[config.mk]
export PLATFORM = asap7
export DESIGN_NAME = fir_xifu_scoreboard
export DESIGN_NICKNAME = d
export VERILOG_FILES = /design/src/rtl/fir_xifu_scoreboard.sv
export SDC_FILE = /design/constraint.sdc
export NUM_CORES = 1
export LEC_CHECK = 0
export ABC_AREA = 1
export BUFFER_PORTS_ARGS = -buffer_cell BUFx4_ASAP7_75t_R
export CORE_MARGIN = 2
export CORE_UTILIZATION = 50
export CORNER = BC
export CTS_CLUSTER_SIZE = 24
export DETAILED_ROUTE_END_ITERATION = 8
export PLACE_DENSITY = 0.69
export SLEW_MARGIN = 0
export SYNTH_ARGS = -nofsm -noshare
export SYNTH_HDL_FRONTEND = slang
export SYNTH_SLANG_ARGS = --single-unit
[constraint.sdc]
# times in ps, capacitances in fF
create_clock -name clk_i -period 570 [get_ports clk_i]
set_input_delay 171 -clock clk_i [delete_from_list [all_inputs] [get_ports clk_i]]
set_output_delay 171 -clock clk_i [all_outputs]
set_load 0.5 [all_outputs]
[src/rtl/fir_xifu_scoreboard.sv]
// fir_xifu_scoreboard: tracks in-flight XIFU instructions, gating issue on register
// hazards and id reuse, and gating EX on commit status.
module fir_xifu_scoreboard #(
    parameter int NB_REGS    = 4,
    parameter int NB_ENTRIES = 4,
    parameter int ID_WIDTH   = 4,
    localparam int RW = (NB_REGS > 1) ? $clog2(NB_REGS) : 1,
    localparam int CW = $clog2(NB_ENTRIES + 1)
) (
    input  logic                clk_i,
    input  logic                rst_ni,
    input  logic                clear_i,
    input  logic                issue_valid_i,
    output logic                issue_ready_o,
    input  logic [ID_WIDTH-1:0] issue_id_i,
    input  logic [RW-1:0]       issue_rd_i,
    input  logic                issue_we_i,
    input  logic [2*RW-1:0]     issue_rs_i,
    input  logic [1:0]          issue_rs_valid_i,
    input  logic                commit_valid_i,
    input  logic [ID_WIDTH-1:0] commit_id_i,
    input  logic                commit_kill_i,
    input  logic [ID_WIDTH-1:0] ex_id_i,
    output logic                ex_go_o,
    input  logic                retire_valid_i,
    input  logic [ID_WIDTH-1:0] retire_id_i,
    output logic                full_o,
    output logic                empty_o,
    output logic [CW-1:0]       count_o,
    output logic                err_o
);
    logic [NB_ENTRIES-1:0] slot_valid, slot_we, slot_cm;
    logic [ID_WIDTH-1:0]   slot_id [NB_ENTRIES];
    logic [RW-1:0]         slot_rd [NB_ENTRIES];
    logic [NB_ENTRIES-1:0] valid_n, cm_n, free_oh, commit_hit, retire_hit;
    logic [CW-1:0]         count_q, count_n;
    logic                  err_q, err_n, hazard, id_held, found, accept, same_c, go;

    always_comb begin
        hazard = 1'b0;
        id_held = 1'b0;
        found = 1'b0;
        go = 1'b0;
        free_oh = '0;
        commit_hit = '0;
        retire_hit = '0;
        for (int i = 0; i < NB_ENTRIES; i++) begin
            if (slot_valid[i] && slot_we[i] &&
                ((issue_rs_valid_i[0] && slot_rd[i] == issue_rs_i[RW-1:0]) ||
                 (issue_rs_valid_i[1] && slot_rd[i] == issue_rs_i[2*RW-1:RW]) ||
                 (issue_we_i && slot_rd[i] == issue_rd_i)))
                hazard = 1'b1;
            if (slot_valid[i] && slot_id[i] == issue_id_i) id_held = 1'b1;
            if (slot_valid[i] && slot_cm[i] && slot_id[i] == ex_id_i) go = 1'b1;
            free_oh[i] = !slot_valid[i] && !found;
            found = found || !slot_valid[i];
            commit_hit[i] = commit_valid_i && slot_valid[i] && slot_id[i] == commit_id_i;
            retire_hit[i] = retire_valid_i && slot_valid[i] && slot_cm[i] && slot_id[i] == retire_id_i;
        end
        accept = rst_ni && issue_valid_i && !full_o && !hazard && !id_held && !clear_i;
        same_c = accept && commit_valid_i && commit_id_i == issue_id_i;
        valid_n = slot_valid;
        cm_n = slot_cm;
        for (int i = 0; i < NB_ENTRIES; i++) begin
            if (commit_hit[i]) begin
                valid_n[i] = valid_n[i] && !commit_kill_i;
                cm_n[i] = cm_n[i] || !commit_kill_i;
            end
            if (retire_hit[i]) valid_n[i] = 1'b0;
            if (accept && free_oh[i]) begin
                valid_n[i] = !(same_c && commit_kill_i);
                cm_n[i] = same_c && !commit_kill_i;
            end
        end
        if (clear_i) valid_n = '0;
        count_n = '0;
        for (int i = 0; i < NB_ENTRIES; i++) count_n = count_n + CW'(valid_n[i]);
        err_n = !clear_i && ((commit_valid_i && commit_hit == '0 && !same_c) ||
                             (retire_valid_i && retire_hit == '0));
    end

    always_ff @(posedge clk_i or negedge rst_ni) begin
        if (!rst_ni) begin
            slot_valid <= '0;
            slot_cm <= '0;
            slot_we <= '0;
            count_q <= '0;
            err_q <= 1'b0;
            for (int i = 0; i < NB_ENTRIES; i++) begin
                slot_id[i] <= '0;
                slot_rd[i] <= '0;
            end
        end else begin
            slot_valid <= valid_n;
            slot_cm <= cm_n;
            count_q <= count_n;
            err_q <= err_n;
            for (int i = 0; i < NB_ENTRIES; i++)
                if (accept && free_oh[i]) begin
                    slot_id[i] <= issue_id_i;
                    slot_rd[i] <= issue_rd_i;
                    slot_we[i] <= issue_we_i;
                end
        end
    end

    assign issue_ready_o = accept;
    assign ex_go_o = go;
    assign count_o = count_q;
    assign err_o = err_q;
    assign full_o = count_q == CW'(NB_ENTRIES);
    assign empty_o = count_q == '0;
endmodule

---- After elaboration in Yosys (flattened, before gate mapping) ----
Cells that the tools add are included.
storage, ports and cells
  flip-flop bits (word level) ............. 40
  bits of input ports ..................... 32
  output and inout bits ................... 8
operators by class
  add/subtract/negate cells ............... 3
  eq/ne operators ......................... 30
  multiplexer cells ....................... 33
  reduce and logical (&&, ||, !) cells .... 111
operator list
  operator              number
  $logic_and A1 B1 Y1   76
  $eq A4 B4 Y1          17
  $mux W1               32
  $eq A2 B2 Y1          12
  $logic_or A1 B1 Y1    15
  $logic_not A1 Y1      13
  $logic_not A4 Y1      2
  $reduce_bool A2 Y1    4
  $mux W4               1
  $add A2 B1 Y3         1
  $add A3 B1 Y3         1
  $eq A3 B3 Y1 const B  1
  $logic_not A3 Y1      1
  $add A1 B1 Y2         1

---- Logic depth before layout (Yosys ltp) ----
Gate-level depths: netlist of the first run.
  word-level depth ........................ 22
  gate-level depth with buffers ........... 18

---- Worst setup path after synthesis of the first run ----
No wires, ideal clock.
  path type ............................... input to register
  from .................................... input issue_id_i[3]
  to ...................................... register count_q[0], in the netlist count_o[0]
  library setup time ...................... 14.7 ps
  data arrival time ....................... 458.7 ps
  data required time ...................... 555.3 ps
  setup slack ............................. 96.6 ps
  stages on the path ...................... 17
  path buffers ............................ 2
  path through ............................ BUFx6f XNOR2x2 NOR2x2 NAND3x1 NAND2x2 INVx3 NAND2x2 NOR2x2 NAND2x2 INVx5 AND3x2 BUFx6f AND2x4 OAI21x1 FAx1 INVx1 XOR2x2
between the ends
  cells in the longest elaborated chain, start to end .. 18
ends and longest elaborated chain
  item                                 RTL line  RTL
  start, declared                      15        input logic [ID_WIDTH-1:0] issue_id_i,
  $eq A4 B4 Y1                         53        if (slot_valid[i] && slot_id[i] == issue_id_i) id_held = 1'b1;
  $logic_and A1 B1 Y1                  53
  $mux W1 (3 in series)                53
  $mux W1 *                            53
  $logic_not A1 Y1 *                   60        accept = rst_ni && issue_valid_i && !full_o && !hazard && !id_held && !clear_i;
  $logic_and A1 B1 Y1 * (2 in series)  60
  via issue_ready_o                    14        output logic issue_ready_o,
  $logic_and A1 B1 Y1 (2 in series)    61        same_c = accept && commit_valid_i && commit_id_i == issue_id_i;
  $logic_and A1 B1 Y1                  71        valid_n[i] = !(same_c && commit_kill_i);
  $logic_not A1 Y1                     71
  $mux W1                              70        if (accept && free_oh[i]) begin
  $mux W4 *                            75        if (clear_i) valid_n = '0;
  $add A1 B1 Y2                        77        for (int i = 0; i < NB_ENTRIES; i++) count_n = count_n + CW'(valid_n[i]);
  $add A2 B1 Y3                        77
  $add A3 B1 Y3 *                      77
  via count_n[0]                       36        logic [CW-1:0] count_q, count_n;
  end signal, assigned                 96        count_q <= count_n;
  end, declared                        36
The timed path passes the listed nets; every way through them passes the cells marked *.
A chain may end at the register's enable or synchronous reset.

---- Worst setup path in the final report of the first run ----
  from .................................... input issue_id_i[2]
  to ...................................... output issue_ready_o
between the ends
  cells in the longest elaborated chain, start to end .. 9
ends and longest elaborated chain
  item                                 RTL line
  $eq A4 B4 Y1                         53
  $logic_and A1 B1 Y1                  53
  $mux W1 (3 in series)                53
  $mux W1 *                            53
  $logic_not A1 Y1 *                   60
  $logic_and A1 B1 Y1 * (2 in series)  60
  end, declared                        14
Every way passes the cells marked *; elsewhere a longest branch is shown, timed or not.

==> results of run 1 <==
-- per-layer routing --
metal,up-vias,global-route usage (%)
M5,0,1.84
M1,1375,-
M4,32,1.78
M6,0,0
M2,1964,15.3
M3,178,12.7
M7,-,0
-- final timing paths --
check | endpoint | slack [ps] | cells past startpoint
worst max-delay path | issue_ready_o | 70 | 11
min in group asynchronous | slot_id[1] | 149 | 2
worst min register to register | slot_cm[3] | 40 | 1
worst max register to register | count_o[0] | 190 | 15
worst min-delay path | slot_cm[3] | 40 | 1
max in group asynchronous | slot_cm[0] | 382 | 2
-- cell usage after synthesis (7+ instances only) --
library cell              n  area, um^2
NOR2x1_ASAP7_75t_R       65        5.69
DFFASRHQNx1_ASAP7_75t_R  40        15.2
AND5x1_ASAP7_75t_R        9        1.05
AND3x1_ASAP7_75t_R       11       0.962
XNOR2x2_ASAP7_75t_R      22        3.53
INVx1_ASAP7_75t_R        38        1.66
XOR2x2_ASAP7_75t_R       53        8.50
BUFx2_ASAP7_75t_R        10       0.729
OAI21x1_ASAP7_75t_R      12        1.40
NAND3x1_ASAP7_75t_R      10        1.60
AOI21x1_ASAP7_75t_R       9        1.05
AO21x1_ASAP7_75t_R       28        2.45
NAND2x1_ASAP7_75t_R      17        1.49
XNOR2x1_ASAP7_75t_R       7        1.22
-- critical path: stages --
cell,delay [ps]
BUFx4_ASAP7_75t_R,22
XNOR2x1_ASAP7_75t_R,19
NOR2x1_ASAP7_75t_R,14
INVx1_ASAP7_75t_R,10
OAI21x1_ASAP7_75t_R,14
NOR2x2_ASAP7_75t_R,10
NAND2x2_ASAP7_75t_R,9
NOR2x2_ASAP7_75t_R,12
NAND2x2_ASAP7_75t_R,19
INVx5_ASAP7_75t_R,7
BUFx4_ASAP7_75t_R,18
-- through the flow --
step,power [mW],instances,worst slack (ps),utilization [%],area (um^2)
after floorplan,0.273,450,96.6,-,57.9
after global placement,0.286,539,72.4,56.7,61.3
after detailed placement,0.287,539,69.1,56.7,61.3
after CTS,0.336,546,69.9,57.2,61.8
after global routing,0.346,546,63.2,57.2,61.8
final,0.335,546,69.5,57.2,61.8
-- sequential cells by signal (all words and copies together) (netlist names) --
name,flops
slot_rd,8
slot_valid,4
slot_cm,4
count_o,3
slot_id,16
err_o,1
slot_we,4
-- cell type report --
| cell class | instances | area [um^2] | area share (%) |
|---|---|---|---|
| multi-input combinational | 295 | 35.7 | 57.8 |
| sequential | 40 | 15.2 | 24.5 |
| timing repair buffer | 42 | 4.24 | 6.86 |
| tap | 76 | 2.22 | 3.59 |
| inverter | 46 | 2.20 | 3.56 |
| tie | 40 | 1.75 | 2.83 |
| clock buffer | 5 | 0.365 | 0.590 |
| clock inverter | 2 | 0.146 | 0.236 |
-- power by group through the flow --
stage | Combinational (mW) | Clock [mW] | Sequential, mW
floorplan | 0.149 | 0 | 0.124
CTS | 0.150 | 0.0510 | 0.135
global placement | 0.148 | 0 | 0.138
finish | 0.150 | 0.0502 | 0.135
detailed placement | 0.150 | 0 | 0.138
global route | 0.155 | 0.0545 | 0.137
-- cells by family (layout without fill, tap and decap cells) --
family	Yosys count	in the layout	share of synthesized area [%]
compound gates	69	69	13.5
xor+xnor	82	82	23.6
fa+ha+maj	1	1	0.363
buf+inv	75	95	9.41
flops	40	40	27.0
other cells	1	40	0.0778
simple gates	143	143	26.1
==> impl_metrics.tcl, run 1 <==
set metrics [dict create \
    outcome "complete, no violations" \
    clkSinkCount 40 \
    setup.worst_path.start_class "input pin" \
    worst_hold_path_type "reg2reg" \
    power-per-cell-area_nw_per_um2 5420 \
    wl_um 1120 \
    post_cts_hold_buffer_count 0 \
    cts_resized 0 \
    detail_route.vias_per_cell 6.50 \
    critical_path_peak_fanout 9 \
    maxCapViolCount 0 \
    drc_violations 0 \
    total_routed_wire_length_on_the_m2_layer_um 460 \
    slew_headroom_pct 60.0 \
    first_global_vias 3271 \
    power_frac_seq_pct 40.4 \
    worst_setup_hold_path_clk_slew_ps 30 \
    track_usage_pct 6.50 \
    highest_metal_used "M5" \
    pwr-share-clk_pct 15.0 \
    grt_max_degree 41 \
    total_m4_wirelength_after_detailed_routing_um 87 \
    peakVddDrop_mv 1.82 \
    synth-seq-area-share_pct 27.0 \
    design.portCount 40 \
    finalHoldWorstSlack_ps 39.6 \
    rsz0062_at_grt "false" \
    tritoncts "built" \
    grt_first_pass_wirelength_um 1760 \
    htree_levels 2 \
    layout.cells.most_common "NOR2x1_ASAP7_75t_R" \
    final-setup-viol-count 0 \
    synth_flop_cell "DFFASRHQNx1_ASAP7_75t_R" \
    die-height_um 14.6 \
    m3WireLength_um 535 \
    crit-reg2reg-launch "slot_id[3]" \
    required_ps 399 \
    layout-drive-gt1-share_pct 34.9 \
    ctsRootBufferMaster "BUFx2_ASAP7_75t_R" \
    clock_skew_ps 5.33 \
    postSynthCellCount 411 \
    routed_wire_length_per_instance_um 2.05 \
    most_used_cells_in_the_layout_excluding_fill_and_tap_cells "65 x NOR2x1_ASAP7_75t_R, 53 x XOR2x2_ASAP7_75t_R, 40 x DFFASRHQNx1_ASAP7_75t_R, 40 x TIEHIx1_ASAP7_75t_R, 39 x BUFx4_ASAP7_75t_R" \
    nNetsFinal 503 \
    drt-pass1-iter-count 3 \
    via_count 3549 \
    antenna_violating_nets_post_route 0 \
    synth.yosys.warnings 1 \
    start_util_pct 52.0 \
    fmaxAchievable_mhz 2000 \
    postSynth.asyncResetShare_pct 100 \
    cts_inserted_buffers 5 \
    final-max-slew-violation-count 0 \
    std_cell_rows 38 \
    tns_ps 0 \
    synth-seq-cells 40 \
    synthDistinctLibCells 44 \
    initialDrtViolationCount 47 \
    p_int_uw 212 \
    gp_congestion 0.574 \
    cellLeakagePower_nw 38.9 \
    netSwitchingFraction_pct 36.7 \
    area_growth_pct 9.93 \
    grt-ovfl-total 0 \
    critical_path.startpoint "issue_id_i[2]" \
    post-dp-hpwl_um 902 \
    core_um2 108 \
    clock_latency_ps 42 \
    synthesis.area_um2 56.2 \
    port_buffers 39 \
    combPwrFrac_pct 44.7 \
    clockBufferDepth 2 \
    critPathArrivalTime_ps 329 \
    hold_violations 0 \
    endpoint_kind "primary output" \
    cts_setup_buffers 0 \
    worst_pin_slew_ps 128 \
    die_width_um 14.6 \
    switching_power_uw 123 \
    criticalPathCategory "in2out" \
    n_antenna_cell 0 \
    floorplan.die_area_um2 213 \
    final.period_utilization_pct 87.8 \
    min_from "slot_cm[3]" \
    synthesis.area_per_instance_um2 0.137 \
    final_period_minus_worst_setup_slack_ps 500 \
    final.fill_count 597 \
]
Note: power is estimated with default switching activity, not from simulation.
==> inputs of run 2 (changes only) <==
--- a/config.mk
+++ b/config.mk
@@ -12,6 +12,7 @@
 export CORNER = BC
 export CTS_CLUSTER_SIZE = 24
 export DETAILED_ROUTE_END_ITERATION = 8
+export MAX_ROUTING_LAYER = M5
 export PLACE_DENSITY = 0.69
 export SLEW_MARGIN = 0
 export SYNTH_ARGS = -nofsm -noshare
==> run 2 against run 1 <==
Sequential power barely moved. Utilization did not move. Sequential share of layout area did not move. Flip-flop and latch count did not move. Non-clock buffer count did not move.
==> impl_metrics.tcl, run 2 (same netlist as run 1, synthesis figures left out) <==
set metrics [dict create \
    finalHoldWorstSlack_ps 39.6 \
    grt_first_pass_wirelength_um 1770 \
    worst_pin_slew_ps 124 \
    initialDrtViolationCount 63 \
    reg2reg_depth 15 \
    die_width_um 14.6 \
    grt_max_degree 41 \
    post_cts_hold_buffer_count 0 \
    final-setup-viol-count 0 \
    std_cell_rows 38 \
    worst_r2r_endpoint "count_o[0]" \
    drt-pass1-iter-count 4 \
    core_um2 108 \
    fin_total_pwr_uw 336 \
    fmaxAchievable_mhz 1990 \
    setup.worst_path.start_class "input pin" \
    n_antenna_cell 0 \
    floorplan.die_area_um2 213 \
    slew_headroom_pct 61.1 \
    clock_latency_ps 41 \
    die-height_um 14.6 \
    final.fill_count 597 \
    design.portCount 40 \
    hold_violations 0 \
    first_global_vias 3330 \
    endpoint_kind "primary output" \
    nNetsFinal 503 \
    criticalPathCategory "in2out" \
    via_count 3563 \
    required_ps 399 \
    cts_inserted_buffers 5 \
    ctsRootBufferMaster "BUFx2_ASAP7_75t_R" \
    biggestRegsByFlops "slot_id: 16 flops, slot_rd: 8 flops" \
    layout.core_utilization_pct 57.2 \
    htree_levels 2 \
    rsz0062_at_grt "false" \
    antenna_violating_nets_post_route 0 \
    start_util_pct 52.0 \
    clkSinkCount 40 \
    final.period_utilization_pct 88.0 \
    crit-reg2reg-launch "slot_id[3]" \
    cts_setup_buffers 0 \
    layout.cells.most_common "NOR2x1_ASAP7_75t_R" \
    layout-drive-gt1-share_pct 34.9 \
    most_used_cells_in_the_layout_excluding_fill_and_tap_cells "65 x NOR2x1_ASAP7_75t_R, 53 x XOR2x2_ASAP7_75t_R, 40 x DFFASRHQNx1_ASAP7_75t_R, 40 x TIEHIx1_ASAP7_75t_R, 39 x BUFx4_ASAP7_75t_R" \
    track_usage_pct 8.51 \
    regToRegSetupSlack_ps 191 \
    worst_setup_hold_path_clk_slew_ps 31 \
    gp_congestion 0.645 \
    min_from "slot_cm[1]" \
    power-per-cell-area_nw_per_um2 5430 \
    port_buffers 39 \
    drc_violations 0 \
    detail_route.vias_per_cell 6.53 \
    outcome "complete, no violations" \
    min_path_cells 1 \
    grt-ovfl-total 0 \
    final_period_minus_worst_setup_slack_ps 502 \
    critPathArrivalTime_ps 331 \
    cellLeakagePower_nw 38.9 \
    max_flop_register "slot_id" \
    flip_flop_count_of_the_largest_register_after_layout 16 \
    final-max-slew-violation-count 0 \
    final_critical_path_setup_slack_ps 68.3 \
    wl_um 1130 \
    cts_resized 0 \
    tritoncts "built" \
    tns_ps 0 \
    pre_cts_ws_ps 69.5 \
    maxCapViolCount 0 \
    routed_wire_length_per_instance_um 2.07 \
    area_growth_pct 9.93 \
    critical_path_peak_fanout 9 \
    peakVddDrop_mv 1.80 \
    post-dp-hpwl_um 907 \
    whs_endpoint "slot_cm[1]" \
    worst_hold_path_type "reg2reg" \
    clockBufferDepth 2 \
    clock_skew_ps 4.97 \
]
==> run 2: cell counts in the layout (fill, tap and decap cells not counted) <==
No cell type changed its count.
==> run 2: per-layer routing <==
metal | track usage [%] | wire length, um
M7 | - | 0
M6 | - | 0
M5 | 1.99 | 42
M4 | 1.78 | 88
M3 | 12.7 | 538
M2 | 15.4 | 460
==> run 2: cell type report <==
cell class                 count  area (um^2)  share of cell area (%)
clock buffer                   5        0.365                   0.590
clock inverter                 2        0.146                   0.236
inverter                      46         2.20                    3.56
multi-input combinational    295         35.7                    57.8
sequential                    40         15.2                    24.5
tap                           76         2.22                    3.59
tie                           40         1.75                    2.83
timing repair buffer          42         4.24                    6.86
==> run 2: stage by stage <==
step | cells | instance area (um^2)
2_1_floorplan | 450 | 57.9
3_3_place_gp | 539 | 61.3
4_1_cts | 546 | 61.8
5_1_grt | 546 | 61.8
6_report | 546 | 61.8
3_5_place_dp | 539 | 61.3
==> run 2: how the worst max path moves through the flow <==
stage                  startpoint             to  slack (ps)
global route        issue_id_i[2]  issue_ready_o          61
global placement    issue_id_i[3]  issue_ready_o          72
CTS                 issue_id_i[2]  issue_ready_o          70
finish              issue_id_i[2]  issue_ready_o          68
floorplan           issue_id_i[3]     count_o[0]          97
detailed placement  issue_id_i[2]     count_o[0]          69
==> run 2: critical path, stage by stage <==
cell                 delay (ps)
BUFx4_ASAP7_75t_R            22
XNOR2x1_ASAP7_75t_R          19
NOR2x1_ASAP7_75t_R           14
INVx1_ASAP7_75t_R            10
OAI21x1_ASAP7_75t_R          14
NOR2x2_ASAP7_75t_R           10
NAND2x2_ASAP7_75t_R           9
NOR2x2_ASAP7_75t_R           12
NAND2x2_ASAP7_75t_R          19
INVx5_ASAP7_75t_R             7
BUFx4_ASAP7_75t_R            18
==> run 2: power by group <==
| group | internal, mW | switching (mW) |
|---|---|---|
| registers | 0.107 | 0.0284 |
| logic | 0.0913 | 0.0585 |
| clock network | 0.0140 | 0.0367 |
==> inputs of run 3 (changes only) <==
--- a/config.mk
+++ b/config.mk
@@ -6,7 +6,7 @@
 export NUM_CORES = 1
 export LEC_CHECK = 0
 export ABC_AREA = 1
-export BUFFER_PORTS_ARGS = -buffer_cell BUFx4_ASAP7_75t_R
+export BUFFER_PORTS_ARGS = -buffer_cell BUFx3_ASAP7_75t_R
 export CORE_MARGIN = 2
 export CORE_UTILIZATION = 50
 export CORNER = BC
==> run 3 against run 2 <==
Global-route usage is essentially flat. Utilization shrank 0.53 points. Final cell count is the same. Via count grew 1.5%. Flip-flop and latch count is the same. Cell area shrank 0.92%. Routed wire length grew 0.53%. Critical path type unchanged. Highest routed layer unchanged.
==> impl_metrics.tcl, run 3 (same netlist as run 1, synthesis figures left out) <==
set metrics [dict create \
    tritoncts "built" \
    layout.cells.most_common "NOR2x1_ASAP7_75t_R" \
    finalHoldWorstSlack_ps 39.4 \
    rsz0062_at_grt "false" \
    gp_congestion 0.651 \
    grt_max_degree 41 \
    peakVddDrop_mv 1.50 \
    worst_r2r_endpoint "count_o[0]" \
    setup.worst_path.start_class "input pin" \
    cts_setup_buffers 0 \
    port_buffers 39 \
    worst_setup_hold_path_clk_slew_ps 30 \
    clockBufferDepth 2 \
    outcome "complete, no violations" \
    critical_path.startpoint "issue_id_i[1]" \
    power-per-cell-area_nw_per_um2 5470 \
    die_width_um 14.6 \
    worst_path_largest_cell_delay_ps 33 \
    worst_pin_slew_ps 130 \
    design.portCount 40 \
    cts_inserted_buffers 5 \
    nNetsFinal 503 \
    grt_first_pass_wirelength_um 1770 \
    std_cell_rows 38 \
    cellLeakagePower_nw 38.5 \
    numPlacedInstances 539 \
    pre_cts_ws_ps 72.7 \
    detail_route.vias_per_cell 6.62 \
    drt-pass1-iter-count 4 \
    flip_flop_count_of_the_largest_register_after_layout 16 \
    critical_path.slowest_cell "XOR2x2_ASAP7_75t_R" \
    core_um2 108 \
    layout.core_utilization_pct 56.7 \
    highest_metal_used "M5" \
    area_growth_pct 8.92 \
    start_util_pct 52.0 \
    final_period_minus_worst_setup_slack_ps 492 \
    total_m4_wirelength_after_detailed_routing_um 94 \
    endpoint "issue_ready_o" \
    initialDrtViolationCount 49 \
    drc_violations 0 \
    fin_total_pwr_uw 335 \
    critPathArrivalTime_ps 321 \
    cts_resized 0 \
    wl_um 1140 \
    maxCapViolCount 0 \
    fmaxAchievable_mhz 2030 \
    m3WireLength_um 539 \
    biggestRegsByFlops "slot_id: 16 flops, slot_rd: 8 flops" \
    tns_ps 0 \
    die-height_um 14.6 \
    critical_path_peak_fanout 9 \
    crit-reg2reg-launch "slot_id[3]" \
    max_flop_register "slot_id" \
    antenna_violating_nets_post_route 0 \
    criticalPathCategory "in2out" \
    clock_latency_ps 41 \
    via_count 3617 \
    final-setup-viol-count 0 \
    clock_skew_ps 4.37 \
    first_global_vias 3401 \
    required_ps 399 \
    post_cts_hold_buffer_count 0 \
    final_area_um2 61.2 \
    grt-ovfl-total 0 \
    layout-drive-gt1-share_pct 34.9 \
    final.fill_count 561 \
    post-dp-hpwl_um 897 \
    clkSinkCount 40 \
    hold_violations 0 \
    endpoint_kind "primary output" \
    most_used_cells_in_the_layout_excluding_fill_and_tap_cells "65 x NOR2x1_ASAP7_75t_R, 53 x XOR2x2_ASAP7_75t_R, 42 x BUFx3_ASAP7_75t_R, 40 x DFFASRHQNx1_ASAP7_75t_R, 40 x TIEHIx1_ASAP7_75t_R" \
    track_usage_pct 8.48 \
    regToRegSetupSlack_ps 190 \
    final_critical_path_setup_slack_ps 78.3 \
    non_filler_cells_final 546 \
    floorplan.die_area_um2 213 \
    final-max-slew-violation-count 0 \
    final.period_utilization_pct 86.3 \
    ctsRootBufferMaster "BUFx2_ASAP7_75t_R" \
    worst_hold_path_type "reg2reg" \
    routed_wire_length_per_instance_um 2.08 \
    timing.critical_path.cells "BUFx3 > XOR2x2 > NAND3x1 > OAI21x1 > NOR2x2 > NAND2x2 > NOR2x2 > NAND2x2 > INVx5 > BUFx3" \
    reg2reg_depth 15 \
    n_antenna_cell 0 \
    slew_headroom_pct 59.3 \
    post_dp_cell_area_um2 60.7 \
    total_routed_wire_length_on_the_m2_layer_um 465 \
    htree_levels 2 \
]
-- run 3: cell count changes in the layout (fill, tap and decap cells not counted) --
| cell | change |
|---|---|
| BUFx3_ASAP7_75t_R | +39 |
| BUFx4_ASAP7_75t_R | -39 |
-- run 3: final cells by class --
class                   instances  area, um^2  share of cell area, %
tie cells                      40        1.75                   2.86
repair buffers                 42        3.67                   6.00
well taps                      76        2.22                   3.62
multi-input cells             295        35.7                   58.3
clock inverters                 2       0.146                  0.238
inverters                      46        2.20                   3.60
flip-flops and latches         40        15.2                   24.8
clock buffers                   5       0.365                  0.595
-- run 3: where the power goes --
group | internal [mW] | leakage [nW] | switching [mW]
sequential | 0.107 | 4.82 | 0.0284
clock | 0.0140 | 0.315 | 0.0367
combinational | 0.0901 | 33.4 | 0.0590
total | 0.211 | 38.5 | 0.124
-- run 3: worst min path at each step --
| stage | from | end | slack [ps] | cells past startpoint |
|---|---|---|---|---|
| final | slot_cm[1] | slot_cm[1] | 39 | 1 |
| after global routing | slot_cm[1] | slot_cm[1] | 41 | 1 |
| after CTS | slot_cm[1] | slot_cm[1] | 40 | 1 |
| after detailed placement | slot_cm[1] | slot_cm[1] | 39 | 1 |
| after global placement | slot_cm[1] | slot_cm[1] | 39 | 1 |
| after floorplan | slot_cm[1] | slot_cm[1] | 37 | 1 |
-- run 3: worst max-delay path, delay by kind of cell --
kind            cells  cell delay (ps)
simple gates        5               60
buf+inv             3               38
xor+xnor            1               33
compound gates      1               14
-- run 3: per-layer routing --
layer	vias up	global-route usage (%)
M1	1375	-
M2	2036	15.6
M3	179	12.4
M4	27	2.00
M5	0	1.65
M6	0	-
M7	-	-
